--- config.mk ---
export PLATFORM = ihp-sg13g2
export DESIGN_NAME = mem_access_ctrl
export DESIGN_NICKNAME = d
export VERILOG_FILES = /design/src/rtl/mem_access_ctrl.sv
export SDC_FILE = /design/constraint.sdc
export NUM_CORES = 1
export LEC_CHECK = 0
export ABC_AREA = 1
export ABC_CLOCK_PERIOD_IN_PS = 1300
export BUFFER_PORTS_ARGS = -buffer_cell sg13g2_buf_2
export CAP_MARGIN = 15
export CELL_PAD_IN_SITES_DETAIL_PLACEMENT = 2
export CELL_PAD_IN_SITES_GLOBAL_PLACEMENT = 2
export CORE_ASPECT_RATIO = 0.6
export CORE_MARGIN = 18
export CORE_UTILIZATION = 30
export DETAILED_ROUTE_END_ITERATION = 10
export GPL_TIMING_DRIVEN = 0
export PLACE_DENSITY_LB_ADDON = 0.1
export SETUP_SLACK_MARGIN = 0.3
export SLEW_MARGIN = 10
export SYNTH_ARGS = -nofsm -noshare
export SYNTH_HDL_FRONTEND = slang
export SYNTH_SLANG_ARGS = --single-unit
--- constraint.sdc ---
create_clock -name clk -period 1.3 [get_ports clk]
set_input_delay 0.195 -clock clk [delete_from_list [all_inputs] [get_ports clk]]
set_output_delay 0.195 -clock clk [all_outputs]
set_load 0.03 [all_outputs]
--- src/rtl/mem_access_ctrl.sv ---
// ============================================================================
// mem_access_ctrl : MEM-stage load/store controller with bus handshake,
//                   lane steering, extension, alignment check, MEM/WB register
// Revision 1.0
// ============================================================================
`default_nettype none

module mem_access_ctrl (
  input  logic        clk,
  input  logic        reset,
  input  logic        stall,
  input  logic        flush,
  input  logic        ex_en,
  input  logic [3:0]  ex_exp_code,
  input  logic [31:0] ex_pc,
  input  logic [3:0]  ex_mem_op,
  input  logic [31:0] ex_mem_wr_data,
  input  logic [31:0] ex_out,
  input  logic [4:0]  ex_rd_addr,
  input  logic        ex_gpr_we_,
  input  logic [1:0]  ex_hart_st,
  output logic        dbus_rq,
  output logic        dbus_we,
  output logic [31:0] dbus_addr,
  output logic [3:0]  dbus_be,
  output logic [31:0] dbus_wr_data,
  input  logic        dbus_rdy,
  input  logic [31:0] dbus_rd_data,
  output logic        busy,
  output logic        mem_en,
  output logic [3:0]  mem_exp_code,
  output logic [31:0] mem_pc,
  output logic [31:0] mem_out,
  output logic [4:0]  mem_rd_addr,
  output logic        mem_gpr_we_,
  output logic [1:0]  mem_hart_st
);

  localparam logic       ENABLE       = 1'b1;
  localparam logic       DISABLE      = 1'b0;
  localparam logic       DISABLE_     = 1'b1;
  localparam logic [3:0] EXP_NO_EXP   = 4'h0;
  localparam logic [3:0] EXP_MISALIGN = 4'h3;

  localparam logic [3:0] MEM_OP_NOP  = 4'd0;
  localparam logic [3:0] MEM_OP_LDW  = 4'd1;
  localparam logic [3:0] MEM_OP_LDH  = 4'd2;
  localparam logic [3:0] MEM_OP_LDHU = 4'd3;
  localparam logic [3:0] MEM_OP_LDB  = 4'd4;
  localparam logic [3:0] MEM_OP_LDBU = 4'd5;
  localparam logic [3:0] MEM_OP_STW  = 4'd6;
  localparam logic [3:0] MEM_OP_STH  = 4'd7;
  localparam logic [3:0] MEM_OP_STB  = 4'd8;

  // HOLD keeps a completed load result while the hart controller stalls us
  typedef enum logic [1:0] {
    ST_IDLE = 2'd0,
    ST_BUSY = 2'd1,
    ST_HOLD = 2'd2
  } state_t;

  state_t      state, next_state;
  logic        kill;
  logic [1:0]  lane_off;
  logic [31:0] load_buf;

  logic        is_word, is_half, is_byte, is_store, is_load, is_mem;
  logic        misalign, checked, access_needed, misaligned;
  logic [3:0]  be_calc;
  logic [31:0] wdata_calc;
  logic [31:0] load_fmt;
  logic [31:0] load_val;
  logic [31:0] out_val;

  assign is_word  = (ex_mem_op == MEM_OP_LDW) || (ex_mem_op == MEM_OP_STW);
  assign is_half  = (ex_mem_op == MEM_OP_LDH) || (ex_mem_op == MEM_OP_LDHU) ||
                    (ex_mem_op == MEM_OP_STH);
  assign is_byte  = (ex_mem_op == MEM_OP_LDB) || (ex_mem_op == MEM_OP_LDBU) ||
                    (ex_mem_op == MEM_OP_STB);
  assign is_store = (ex_mem_op == MEM_OP_STW) || (ex_mem_op == MEM_OP_STH) ||
                    (ex_mem_op == MEM_OP_STB);
  assign is_load  = (is_word || is_half || is_byte) && !is_store;
  assign is_mem   = is_load || is_store;

  assign misalign      = (is_word && (ex_out[1:0] != 2'b00)) || (is_half && ex_out[0]);
  assign checked       = (ex_en == ENABLE) && (ex_exp_code == EXP_NO_EXP) && is_mem;
  assign access_needed = checked && !misalign;
  assign misaligned    = checked && misalign;

  always_comb begin
    be_calc    = 4'b1111;
    wdata_calc = ex_mem_wr_data;
    if (is_byte) begin
      be_calc    = 4'b0001 << ex_out[1:0];
      wdata_calc = {4{ex_mem_wr_data[7:0]}};
    end else if (is_half) begin
      be_calc    = ex_out[1] ? 4'b1100 : 4'b0011;
      wdata_calc = {2{ex_mem_wr_data[15:0]}};
    end
  end

  // Lane select uses the offset latched at issue, not the live EX address
  always_comb begin
    logic [7:0]  b;
    logic [15:0] h;
    b = dbus_rd_data[{lane_off, 3'b000} +: 8];
    h = lane_off[1] ? dbus_rd_data[31:16] : dbus_rd_data[15:0];
    case (ex_mem_op)
      MEM_OP_LDB:  load_fmt = {{24{b[7]}}, b};
      MEM_OP_LDBU: load_fmt = {24'h0, b};
      MEM_OP_LDH:  load_fmt = {{16{h[15]}}, h};
      MEM_OP_LDHU: load_fmt = {16'h0, h};
      default:     load_fmt = dbus_rd_data;
    endcase
  end

  assign load_val = (state == ST_HOLD) ? load_buf : load_fmt;
  assign out_val  = (access_needed && is_load) ? load_val : ex_out;

  always_comb begin
    next_state = state;
    busy       = 1'b0;
    case (state)
      ST_IDLE: begin
        busy = access_needed;
        if (access_needed && !flush) next_state = ST_BUSY;
      end
      ST_BUSY: begin
        busy = !dbus_rdy;
        if (dbus_rdy) next_state = stall ? ST_HOLD : ST_IDLE;
      end
      ST_HOLD: begin
        busy = stall;
        if (!stall) next_state = ST_IDLE;
      end
      default: next_state = ST_IDLE;
    endcase
  end

  always_ff @(posedge clk) begin
    if (reset) begin
      state        <= ST_IDLE;
      kill         <= 1'b0;
      dbus_rq      <= 1'b0;
      dbus_we      <= 1'b0;
      dbus_be      <= 4'b0000;
      dbus_addr    <= 32'h0;
      dbus_wr_data <= 32'h0;
      lane_off     <= 2'b00;
      load_buf     <= 32'h0;
    end else begin
      state <= next_state;
      if (state == ST_IDLE) begin
        if (access_needed && !flush) begin
          dbus_rq      <= 1'b1;
          dbus_we      <= is_store;
          dbus_be      <= be_calc;
          dbus_addr    <= {ex_out[31:2], 2'b00};
          dbus_wr_data <= wdata_calc;
          lane_off     <= ex_out[1:0];
        end
      end else begin
        if (next_state == ST_IDLE) kill <= 1'b0;
        else if (flush)            kill <= 1'b1;
      end
      if (state == ST_BUSY && dbus_rdy) begin
        dbus_rq  <= 1'b0;
        load_buf <= load_fmt;
      end
    end
  end

  always_ff @(posedge clk) begin
    if (reset) begin
      mem_en       <= DISABLE;
      mem_exp_code <= EXP_NO_EXP;
      mem_pc       <= 32'h0;
      mem_out      <= 32'h0;
      mem_rd_addr  <= 5'd0;
      mem_gpr_we_  <= DISABLE_;
      mem_hart_st  <= 2'd0;
    end else if (!stall) begin
      if (flush || busy || kill) begin
        mem_en       <= DISABLE;
        mem_exp_code <= EXP_NO_EXP;
        mem_pc       <= 32'h0;
        mem_out      <= 32'h0;
        mem_rd_addr  <= 5'd0;
        mem_gpr_we_  <= DISABLE_;
        mem_hart_st  <= 2'd0;
      end else begin
        mem_en       <= ex_en;
        mem_exp_code <= misaligned ? EXP_MISALIGN : ex_exp_code;
        mem_pc       <= ex_pc;
        mem_out      <= out_val;
        mem_rd_addr  <= ex_rd_addr;
        mem_gpr_we_  <= (misaligned || (checked && is_store)) ? DISABLE_ : ex_gpr_we_;
        mem_hart_st  <= ex_hart_st;
      end
    end
  end

endmodule

`default_nettype wire

==> results of run 1 <==
report_power, final:
group / total (W) / switching (W) / internal, W
combinational: 0.00178 / 0.000997 / 0.000787
sequential: 0.00776 / 0.0000364 / 0.00772
clock: 0.00777 / 0.00228 / 0.00548
total: 0.0173 / 0.00332 / 0.0140
cell usage in the layout, fill, tap and decap left out, types with 16 or more instances in the layout:
master,n
buf_2,334
nand2_1,183
tiehi,182
dfrbpq_1,179
a21oi_2,176
buf_1,157
nand2_2,123
buf_16,120
inv_1,86
o21ai_1,77
nor2_1,68
buf_8,62
nor2_2,54
a21oi_1,47
nor3_1,31
nand3_1,28
nor3_2,21
buf_4,19
nand4_1,17
nor2b_1,16
metrics by stage:
stage	hold slack, ps	instances
2_1_floorplan	267	1421
3_3_place_gp	277	1711
3_5_place_dp	279	1799
4_1_cts	0.555	1975
5_1_grt	28.2	2024
6_report	65.7	2024
synthesized netlist by cell type:
| library cell | instances | area [um2] |
|---|---|---|
| nand2_1 | 269 | 1950 |
| a21oi_1 | 193 | 1750 |
| dfrbpq_1 | 182 | 8920 |
| nor2_1 | 117 | 849 |
| inv_1 | 81 | 441 |
| o21ai_1 | 77 | 699 |
| buf_1 | 59 | 428 |
| nor3_1 | 50 | 454 |
| nand2_2 | 37 | 403 |
| a21oi_2 | 30 | 435 |
| nand3_1 | 28 | 254 |
| nor2b_1 | 19 | 172 |
| buf_8 | 17 | 401 |
| nand4_1 | 17 | 185 |
| a22oi_1 | 14 | 152 |
| buf_2 | 12 | 109 |
| buf_4 | 7 | 102 |
| inv_2 | 5 | 36.3 |
| nor2_2 | 5 | 54.4 |
| buf_16 | 4 | 181 |
| nand2b_1 | 4 | 36.3 |
| inv_4 | 3 | 32.7 |
| and2_1 | 2 | 18.1 |
| nor2b_2 | 2 | 25.4 |
| nor3_2 | 2 | 32.7 |
| nor4_1 | 1 | 10.9 |
| tiehi | 1 | 7.26 |
| tielo | 1 | 7.26 |
cells by family after synthesis:
| kind of cell | Yosys count | synth area share |
|---|---|---|
| other cells | 2 | 0.000800 |
| buf+inv | 188 | 0.0954 |
| simple gates | 553 | 0.245 |
| flops | 182 | 0.491 |
| compound gates | 314 | 0.167 |
final cells by class:
type | instances | area (um2)
inverter | 89 | 617
timing repair buffer | 544 | 7240
multi-input combinational | 867 | 8930
clock inverter | 10 | 54.4
sequential | 182 | 8920
fill | 3739 | 28700
buffer | 99 | 1880
clock buffer | 49 | 2220
tie | 184 | 1340
critical path, stage by stage:
cell	delay [ps]
buf_8	70
nor2_2	90
nand2_2	110
buf_2	110
buf_2	70
buf_2	70
buf_2	70
buf_1	70
buf_2	80
buf_2	70
buf_1	60
buf_1	70
buf_1	70
buf_2	80
buf_1	70
buf_1	70
buf_1	70
buf_2	90
buf_8	80
buf_8	70
o21ai_1	110
o21ai_1	100
nand2_1	60
a21oi_1	90
sequential cells by signal, indices dropped and copies added (netlist names):
register / count
dbus_wr_data: 32
load_buf: 32
mem_out: 32
mem_pc: 32
dbus_addr: 30
mem_rd_addr: 5
dbus_be: 4
mem_exp_code: 4
lane_off: 2
mem_hart_st: 2
state: 2
dbus_rq: 1
dbus_we: 1
kill: 1
mem_en: 1
mem_gpr_we_: 1
final timing paths:
path | startpoint | end | slack, ps
worst min-delay path | ex_pc[10] | mem_pc[10] | 70
worst min register to register | dbus_wr_data[20] | dbus_wr_data[20] | 280
worst max register to register | state[1] | mem_gpr_we_ | -240
worst max-delay path | ex_mem_op[3] | dbus_be[2] | -640
repair_timing:
action	in CTS	in global routing
setup buffers	117	49
gates resized for setup	482	148
pin swaps	90	72
setup endpoints to repair	183	182
metal layers:
| layer | vias up | GRT usage |
|---|---|---|
| Metal2 | 5318 | 0.266 |
| Metal5 | - | 0 |
| Metal4 | 4 | 0.000537 |
| Metal1 | 5591 | - |
| Metal3 | 170 | 0.201 |
==> metrics.md, run 1 <==
| Metric | Value |
|---|---|
| Status | complete, but fails checks |
| Failing checks | max-fanout violations, negative setup slack |
| Clock Latency Late Sink | 300 ps |
| IO Pins | 298 |
| First-pass GRT wire length | 102000 um |
| Bufs on Longest Clock Path | 3 |
| Max Slew Vio Count | 0 |
| Drt initial violations | 533 |
| R2R cell count | 15 |
| Total track usage | 0.115 |
| Die H | 227 um |
| Area Overhead vs Synth | 72.0% |
| Total Power | 0.0173 W |
| Vias per cell | 5.48 |
| Final Cycle Share | 1.49 |
| Worst-path fanout max | 4 |
| Max-cap check violation count | 0 |
| Chip width | 354 um |
| Place WS | -1420 ps |
| Hold_buf cts | 0 |
| Fmax | 516 MHz |
| WP data arrival | 2100 ps |
| Critical path required time | 1460 ps |
| Total CTS buffers | 49 |
| Vias in the first global route | 12.2k |
| Final Skew | 6.60 ps |
| Metal3 WL | 34800 um |
| Worst Max-Slew Pin Slew | 328 ps |
| Minimum clock period | 1940 ps |
| Dpl cell area | 23200 um2 |
| Worst slew margin | 0.869 |
| Top Layer Used | Metal5 |
| Die Area | 80100 um2 |
| Share of post-route cells with drive strength above 1 | 0.460 |
| Gpl congestion | 0.558 |
| Routed len/inst | 36.9 um |
| Leak | 2050 nW |
| H-tree depth | 5 |
| Post-detail-place hpwl | 55000 um |
| # rows | 50 |
| Final Hold Viols | 0 |
| Final wirelength | 74800 um |
| DR vias | 11.1k |
| Seq/Total Area, Yosys | 0.491 |
| # port buffers | 290 |
| DRT Metal2 WL | 38500 um |
| Fin nets | 2166 |
| Final ANT Viol Nets | 0 |
| Final Instance Area | 31200 um2 |
| CP startpoint kind | input port |
| Setup Viol. Count Final | 165 |
| DRC | 0 |
| Worst VDD drop | 35.7 mV |
| Root Driver | buf_16 |
| Worst hold-check path type | in2reg |
| RSZ-0062 raised after global routing | yes |
| Metal4 routed WL | 1460 um |
| Initial antenna violation count | 0 |
| Post-layout util | 0.521 |
| # Taps | 0 |
| CP Class | in2reg |
| CTS tree | built |
| Core Area | 59900 um2 |
| Reg clk slew, reported paths | 20 ps |
| Total power per unit cell area | 555 nW/um2 |
| Mapped Avg Cell Area | 14.6 um2 |
| Max-fanout violation count | 1 |
| CTS Sinks | 182 |
| Initial Utilization | 0.303 |
| Hold Crit Depth | 3 |
| Post-Syn Instances | 1239 |
| Largest net degree at the start of global routing | 17 |
| First drt pass iteration count | 7 |
| Worst setup EP type | flop |
| Ant diodes | 0 |
| Setup TNS | -36750 ps |
| Number of synthesized register bits | 182 |
| Synth Cell Area | 18100 um2 |
| YS warnings | 1 |
| Unique masters post-synth | 28 |
| PnR worst setup slack | -637 ps |
| Total grt overflow | 0 |
(Power assumes the default switching activity.)
==> run 2: changes to the inputs <==
--- a/config.mk
+++ b/config.mk
@@ -18,6 +18,7 @@
 export GPL_TIMING_DRIVEN = 0
 export PLACE_DENSITY_LB_ADDON = 0.1
 export SETUP_SLACK_MARGIN = 0.3
+export SKIP_LAST_GASP = 1
 export SLEW_MARGIN = 10
 export SYNTH_ARGS = -nofsm -noshare
 export SYNTH_HDL_FRONTEND = slang
==> run 2 against run 1 <==
The run still ends with max-fanout violations, negative setup slack unresolved. Worst setup slack improved by 42 ps. Wire length increased by 0.68%. Sequential share of layout area decreased by 0.21 points. Non-clock buffer count increased by 12. Die area unchanged. Critical endpoint is now dbus_be[1].
==> metrics.md, run 2 (synthesis gave the netlist of run 1 again) <==
| Metric | Value |
|---|---|
| Final wirelength | 75300 um (was 74800 um) |
| Initial Utilization | 0.303 (unchanged) |
| Ant diodes | 0 (unchanged) |
| Vias in the first global route | 12.1k (was 12.2k) |
| Clock Latency Late Sink | 300 ps (about the same) |
| Setup Viol. Count Final | 164 (was 165) |
| # rows | 50 (unchanged) |
| Max Slew Vio Count | 0 (unchanged) |
| Root Driver | buf_16 (unchanged) |
| Most frequent cells in the layout | 326 x buf_2, 183 x nand2_1, 182 x tiehi (was 334 x buf_2, 183 x nand2_1, 182 x tiehi) |
| Place WS | -1420 ps (unchanged) |
| IO Pins | 298 (unchanged) |
| Drt initial violations | 546 (was 533) |
| Final Cycle Share | 1.46 (was 1.49) |
| Vias per cell | 5.42 (was 5.48) |
| Worst Max-Slew Pin Slew | 348 ps (was 328 ps) |
| Post-detail-place hpwl | 55000 um (unchanged) |
| CP Class | in2reg (unchanged) |
| Worst-path fanout max | 4 (unchanged) |
| Leak | 2040 nW (was 2050 nW) |
| Commonest non-fill, non-tap cell in the layout | buf_2 (unchanged) |
| Worst hold-check path type | in2reg (unchanged) |
| RSZ-0062 raised after global routing | yes (unchanged) |
| Total grt overflow | 0 (unchanged) |
| Fin nets | 2178 (was 2166) |
| DR vias | 11.0k (was 11.1k) |
| Hold_buf cts | 0 (unchanged) |
| Final Skew | 10.5 ps (was 6.60 ps) |
| Worst VDD drop | 9.88 mV (was 35.7 mV) |
| Final Hold Viols | 0 (unchanged) |
| Final ANT Viol Nets | 0 (unchanged) |
| Cell family with most CP delay | buffers and inverters (unchanged) |
| CP startpoint kind | input port (unchanged) |
| Area Overhead vs Synth | 73.3% (was 72.0%) |
| First drt pass iteration count | 5 (was 7) |
| # port buffers | 290 (unchanged) |
| Chip width | 354 um (unchanged) |
| Initial antenna violation count | 0 (unchanged) |
| Worst setup EP type | flop (unchanged) |
| Total power per unit cell area | 552 nW/um2 (was 555 nW/um2) |
| Max-fanout violation count | 1 (unchanged) |
| H-tree depth | 5 (unchanged) |
| Critical path required time | 1460 ps (about the same) |
| # Taps | 0 (unchanged) |
| Core Area | 59900 um2 (unchanged) |
| Bufs on Longest Clock Path | 3 (unchanged) |
| Reg clk slew, reported paths | 20 ps (about the same) |
| Fin Hold WS | 65.2 ps (was 65.7 ps) |
| First-pass GRT wire length | 102000 um (about the same) |
| Crit-path max cell delay | 110 ps (about the same) |
| CTS tree | built (unchanged) |
| Final Instance Area | 31400 um2 (was 31200 um2) |
| Die H | 227 um (unchanged) |
| WP data arrival | 2060 ps (was 2100 ps) |
| Total track usage | 0.115 (about the same) |
| Gpl congestion | 0.558 (unchanged) |
| Post-layout util | 0.525 (was 0.521) |
| Die Area | 80100 um2 (unchanged) |
| Fmax | 528 MHz (was 516 MHz) |
| Total CTS buffers | 49 (unchanged) |
| Minimum clock period | 1890 ps (was 1940 ps) |
| Max-cap check violation count | 0 (unchanged) |
| Crit-path slowest cell | buf_2 (was nand2_2) |
| Largest net degree at the start of global routing | 17 (unchanged) |
| Total Power | 0.0174 W (was 0.0173 W) |
| Worst Path Buf+Inv | 18 (unchanged) |
| Worst slew margin | 0.861 (was 0.869) |
| CTS Sinks | 182 (unchanged) |
| Failing checks | max-fanout violations, negative setup slack (unchanged) |
| Status | complete, but fails checks (unchanged) |
| DRC | 0 (unchanged) |
| Routed len/inst | 37.0 um (was 36.9 um) |
| PnR worst setup slack | -595 ps (was -637 ps) |
| Most frequent CP cell | buf_1 (was buf_2) |
| Share of post-route cells with drive strength above 1 | 0.455 (was 0.460) |
| CP Cell Sequence | buf_8 -> nor2_2 -> nand2_2 -> buf_2 -> buf_2 -> buf_1 -> buf_1 -> buf_1 -> buf_2 -> buf_1 -> buf_1 -> buf_1 -> buf_1 -> buf_2 -> buf_1 -> buf_1 -> buf_1 -> buf_2 -> buf_8 -> buf_8 -> o21ai_1 -> o21ai_1 -> nand2_1 -> a21oi_1 (was buf_8 -> nor2_2 -> nand2_2 -> buf_2 -> buf_2 -> buf_2 -> buf_2 -> buf_1 -> buf_2 -> buf_2 -> buf_1 -> buf_1 -> buf_1 -> buf_2 -> buf_1 -> buf_1 -> buf_1 -> buf_2 -> buf_8 -> buf_8 -> o21ai_1 -> o21ai_1 -> nand2_1 -> a21oi_1) |
| Dpl cell area | 23200 um2 (unchanged) |
## run 2: path summary, 6_finish.rpt
check / cells after the start / startpoint / end / slack [ps]
hold / removal: 3 / ex_rd_addr[2] / mem_rd_addr[2] / 70
setup reg to reg: 14 / state[1] / mem_out[4] / -170
hold reg to reg: 2 / dbus_wr_data[16] / dbus_wr_data[16] / 280
setup / recovery: 24 / ex_mem_op[3] / dbus_be[1] / -590
## run 2: where the power goes
part	internal, W	switching [W]
registers	0.00772	0.0000362
logic	0.000797	0.00100
clock network	0.00549	0.00231
total	0.0140	0.00335
## run 2: per-stage QoR
stage / instances / TNS (ps)
after CTS: 1975 / -12250
after global routing: 2036 / -51720
after detailed placement: 1799 / -143570
after floorplan: 1421 / -3690
after global placement: 1711 / -59560
final: 2036 / -37590
## run 2: final cells by class
cell class,count,area [um2]
tie,184,1340
fill,3736,28400
timing repair buffer,556,7510
multi-input combinational,867,8910
clock buffer,49,2220
clock inverter,10,54.4
sequential,182,8920
inverter,89,610
buffer,99,1880
## run 2: repair_timing
action,4_1_cts,5_1_grt
gates resized for setup,442,191
endpoints found under the hold margin,0,0
pin swaps,85,82
setup buffers,117,61
endpoints found under the setup margin,183,182
## run 2: routing by layer
metal   global-route usage  vias up  wire length (um)
Metal1                   -     5612                 -
Metal2               0.264     5275             39200
Metal3               0.201      148             34800
Metal4            0.000752        4              1330
Metal5                   0        -                12
## run 2: worst register-to-register path, stage by stage, from the launching register on
cell and delay (ps):
dfrbpq_1 190, inv_2 40, nor2_2 60, a21oi_1 160
nand3_1 130, buf_1 100, nor2b_2 60, buf_8 100
buf_16 80, buf_16 60, buf_16 60, buf_16 70
buf_16 70, nand2_2 80, a21oi_2 80
==> run 3: changes to the inputs <==
--- a/config.mk
+++ b/config.mk
@@ -6,14 +6,14 @@
 export NUM_CORES = 1
 export LEC_CHECK = 0
 export ABC_AREA = 1
-export ABC_CLOCK_PERIOD_IN_PS = 1300
+export ABC_CLOCK_PERIOD_IN_PS = 1800
 export BUFFER_PORTS_ARGS = -buffer_cell sg13g2_buf_2
 export CAP_MARGIN = 15
 export CELL_PAD_IN_SITES_DETAIL_PLACEMENT = 2
 export CELL_PAD_IN_SITES_GLOBAL_PLACEMENT = 2
 export CORE_ASPECT_RATIO = 0.6
 export CORE_MARGIN = 18
-export CORE_UTILIZATION = 30
+export CORE_UTILIZATION = 33
 export DETAILED_ROUTE_END_ITERATION = 10
 export GPL_TIMING_DRIVEN = 0
 export PLACE_DENSITY_LB_ADDON = 0.1
@@ -23,3 +23,4 @@
 export SYNTH_ARGS = -nofsm -noshare
 export SYNTH_HDL_FRONTEND = slang
 export SYNTH_SLANG_ARGS = --single-unit
+export TNS_END_PERCENT = 20
==> constraint.sdc (replaced) <==
create_clock -name clk -period 1.8 [get_ports clk]
set_input_delay 0.27 -clock clk [delete_from_list [all_inputs] [get_ports clk]]
set_output_delay 0.27 -clock clk [all_outputs]
set_load 0.03 [all_outputs]
==> run 3 against run 2 <==
The flow finishes with violations (max-fanout violations). Clock power shrank 28%. Clock skew down 4.9 ps. Sequential power is 28% lower. Sequential share of layout area rose by 5.3 points. Non-clock buffer count down 138. First-iteration DRC count decreased by 21%. Clock-buffer cell count unchanged. Via count down 6.8%. Global-route usage grew 0.077 points. Critical path type unchanged. Largest power group is now registers.
==> metrics.md, run 3 (synthesis gave the netlist of run 1 again) <==
| Metric | Value |
|---|---|
| Initial antenna violation count | 0 (unchanged) |
| Status | complete, but fails checks (unchanged) |
| Metal4 routed WL | 607 um (was 1330 um) |
| # rows | 47 (was 50) |
| # port buffers | 290 (unchanged) |
| First drt pass iteration count | 4 (was 5) |
| Commonest non-fill, non-tap cell in the layout | buf_2 (unchanged) |
| Max-fanout violation count | 1 (unchanged) |
| Total Power | 0.0121 W (was 0.0174 W) |
| Worst setup EP type | flop (unchanged) |
| PnR worst setup slack | 173 ps (was -595 ps) |
| Metal3 WL | 32300 um (was 34800 um) |
| Vias per cell | 5.42 (about the same) |
| Hold Crit Depth | 3 (unchanged) |
| Share of post-route cells with drive strength above 1 | 0.288 (was 0.455) |
| WP depth | 21 (was 24) |
| Filler cell count | 3512 (was 3736) |
| CP startpoint kind | input port (unchanged) |
| CP Class | in2reg (unchanged) |
| # Taps | 0 (unchanged) |
| Worst Path Buf+Inv | 13 (was 18) |
| Fin Hold WS | 150 ps (was 65.2 ps) |
| Root Driver | buf_16 (unchanged) |
| Worst VDD drop | 9.65 mV (was 9.88 mV) |
| Core Area | 53700 um2 (was 59900 um2) |
| Total power per unit cell area | 459 nW/um2 (was 552 nW/um2) |
| Clock Latency Late Sink | 300 ps (about the same) |
| Largest net degree at the start of global routing | 17 (unchanged) |
| DRT Metal2 WL | 33900 um (was 39200 um) |
| HP Start | ex_pc[14] (was ex_rd_addr[2]) |
| Ant diodes | 0 (unchanged) |
| Crit-path slowest cell | nand3_1 (was buf_2) |
| Bufs on Longest Clock Path | 3 (unchanged) |
| Minimum clock period | 1630 ps |
| Setup TNS | 0 ps (was -37590 ps) |
| Chip width | 339 um (was 354 um) |
| Die H | 218 um (was 227 um) |
| Die Area | 73700 um2 (was 80100 um2) |
| Max Slew Vio Count | 0 (unchanged) |
| Final Hold Viols | 0 (unchanged) |
| RSZ-0062 raised after global routing | yes (unchanged) |
| CTS Sinks | 182 (unchanged) |
| Max-cap check violation count | 0 (unchanged) |
| Reg-to-Reg Start | lane_off[1] (was state[1]) |
| Gpl congestion | 0.554 (was 0.558) |
| DRC | 0 (unchanged) |
| Area Overhead vs Synth | 45.7% (was 73.3%) |
| Worst Max-Slew Pin Slew | 299 ps (was 348 ps) |
| Total track usage | 0.116 (was 0.115) |
| Post-detail-place hpwl | 54300 um (was 55000 um) |
| Post-layout util | 0.492 (was 0.525) |
| Total CTS buffers | 49 (unchanged) |
| Most frequent cells in the layout | 323 x buf_2, 262 x nand2_1, 183 x a21oi_1 (was 326 x buf_2, 183 x nand2_1, 182 x tiehi) |
| Crit-path max cell delay | 130 ps (was 110 ps) |
| Worst-path fanout max | 5 (was 4) |
| Cell family with most CP delay | buffers and inverters (unchanged) |
| Final ANT Viol Nets | 0 (unchanged) |
| Total grt overflow | 0 (unchanged) |
| Routed len/inst | 35.2 um (was 37.0 um) |
| Failing checks | max-fanout violations (was max-fanout violations, negative setup slack) |
| Initial Utilization | 0.338 (was 0.303) |
| Hold_buf cts | 0 (unchanged) |
| Reg clk slew, reported paths | 20 ps (about the same) |
| Worst hold-check path type | in2reg (unchanged) |
| Worst slew margin | 0.881 (was 0.861) |
| Flop-to-flop setup slack | 270 ps (was -170 ps) |
| CP Cell Sequence | buf_8 -> inv_2 -> nand3_1 -> nand3_1 -> buf_8 -> buf_16 -> nor2_2 -> nor2b_2 -> buf_1 -> buf_1 -> buf_1 -> buf_1 -> buf_2 -> buf_8 -> buf_8 -> buf_8 -> buf_8 -> nand2_2 -> nand2b_1 -> nand2_2 -> a21oi_2 (was buf_8 -> nor2_2 -> nand2_2 -> buf_2 -> buf_2 -> buf_1 -> buf_1 -> buf_1 -> buf_2 -> buf_1 -> buf_1 -> buf_1 -> buf_1 -> buf_2 -> buf_1 -> buf_1 -> buf_1 -> buf_2 -> buf_8 -> buf_8 -> o21ai_1 -> o21ai_1 -> nand2_1 -> a21oi_1) |
| Place WS | -934 ps (was -1420 ps) |
| IO Pins | 298 (unchanged) |
| CTS tree | built (unchanged) |
| Fmax | 615 MHz |
| Critical path required time | 1970 ps (was 1460 ps) |
| Critical path origin | ex_mem_op[3] (unchanged) |
| Most frequent CP cell | buf_8 (was buf_1) |
| Drt initial violations | 431 (was 546) |
| DR vias | 10.3k (was 11.0k) |
| Vias in the first global route | 11.5k (was 12.1k) |
| R2R cell count | 15 (was 14) |
| Setup Viol. Count Final | 0 (was 164) |
| Leak | 1860 nW (was 2040 nW) |
| H-tree depth | 5 (unchanged) |
| Fin nets | 2040 (was 2178) |
| Final Skew | 5.53 ps (was 10.5 ps) |
| Final wirelength | 66900 um (was 75300 um) |
| First-pass GRT wire length | 95400 um (was 102000 um) |
| WP data arrival | 1800 ps (was 2060 ps) |
| Final Cycle Share | 0.904 |
## run 3: changes by cell type in the layout (fill, tap and decap cells not counted), moves of 44 or more
cell | previous run | this run
a21oi_2 | 170 | 40
nand2_2 | 123 | 44
nor2_1 | 72 | 116
buf_1 | 168 | 124
nor2_2 | 50 | 6
buf_16 | 122 | 70
nand2_1 | 183 | 262
a21oi_1 | 53 | 183
## run 3: repair_timing
action	CTS	global route
endpoints found under the setup margin	165	151
resized for setup	101	57
pin swaps	8	16
setup buffers	29	11
## run 3: final timing paths
check	to
worst min register to register	dbus_wr_data[23]
worst max-delay path	mem_exp_code[0]
worst min-delay path	mem_pc[14]
worst max register to register	mem_out[29]
## run 3: power breakdown
group          internal, W  switching (W)
clock              0.00396        0.00162
sequential         0.00558      0.0000256
combinational     0.000362       0.000598
## run 3: layer usage
| metal | up-vias | global-route usage | share of wire |
|---|---|---|---|
| Metal1 | 5330 | - | - |
| Metal2 | 4862 | 0.260 | 0.51 |
| Metal3 | 99 | 0.207 | 0.48 |
| Metal4 | 0 | 0.000289 | 0.0091 |
| Metal5 | - | 0 | 0 |
## run 3: area by class of cell
cell class	count	area, um2	area share
timing repair buffer	418	4450	0.168
inverter	89	533	0.0202
tie	184	1340	0.0505
sequential	182	8920	0.337
clock inverter	10	54.4	0.00206
clock buffer	49	2220	0.0841
buffer	99	1350	0.0512
multi-input combinational	867	7580	0.287
## run 3: through the flow
| step | instance area (um2) | instances |
|---|---|---|
| CTS | 25800 | 1887 |
| detailed placement | 22700 | 1799 |
| global route | 26400 | 1898 |
| finish | 26400 | 1898 |
| global placement | 22100 | 1711 |
| floorplan | 19500 | 1421 |
## run 3: worst reg2reg max path, stage delays in order (launching register included)
cell and delay, ps:
dfrbpq_1 170, buf_2 110, inv_2 60, nand2_1 40, nand2_1 70, nand2_1 50, nand2_1 60, nand3_1 40
buf_2 110, buf_1 140, buf_2 190, nand4_1 130, nand2_1 80, nand2_1 70, nand2_2 50, a21oi_2 50
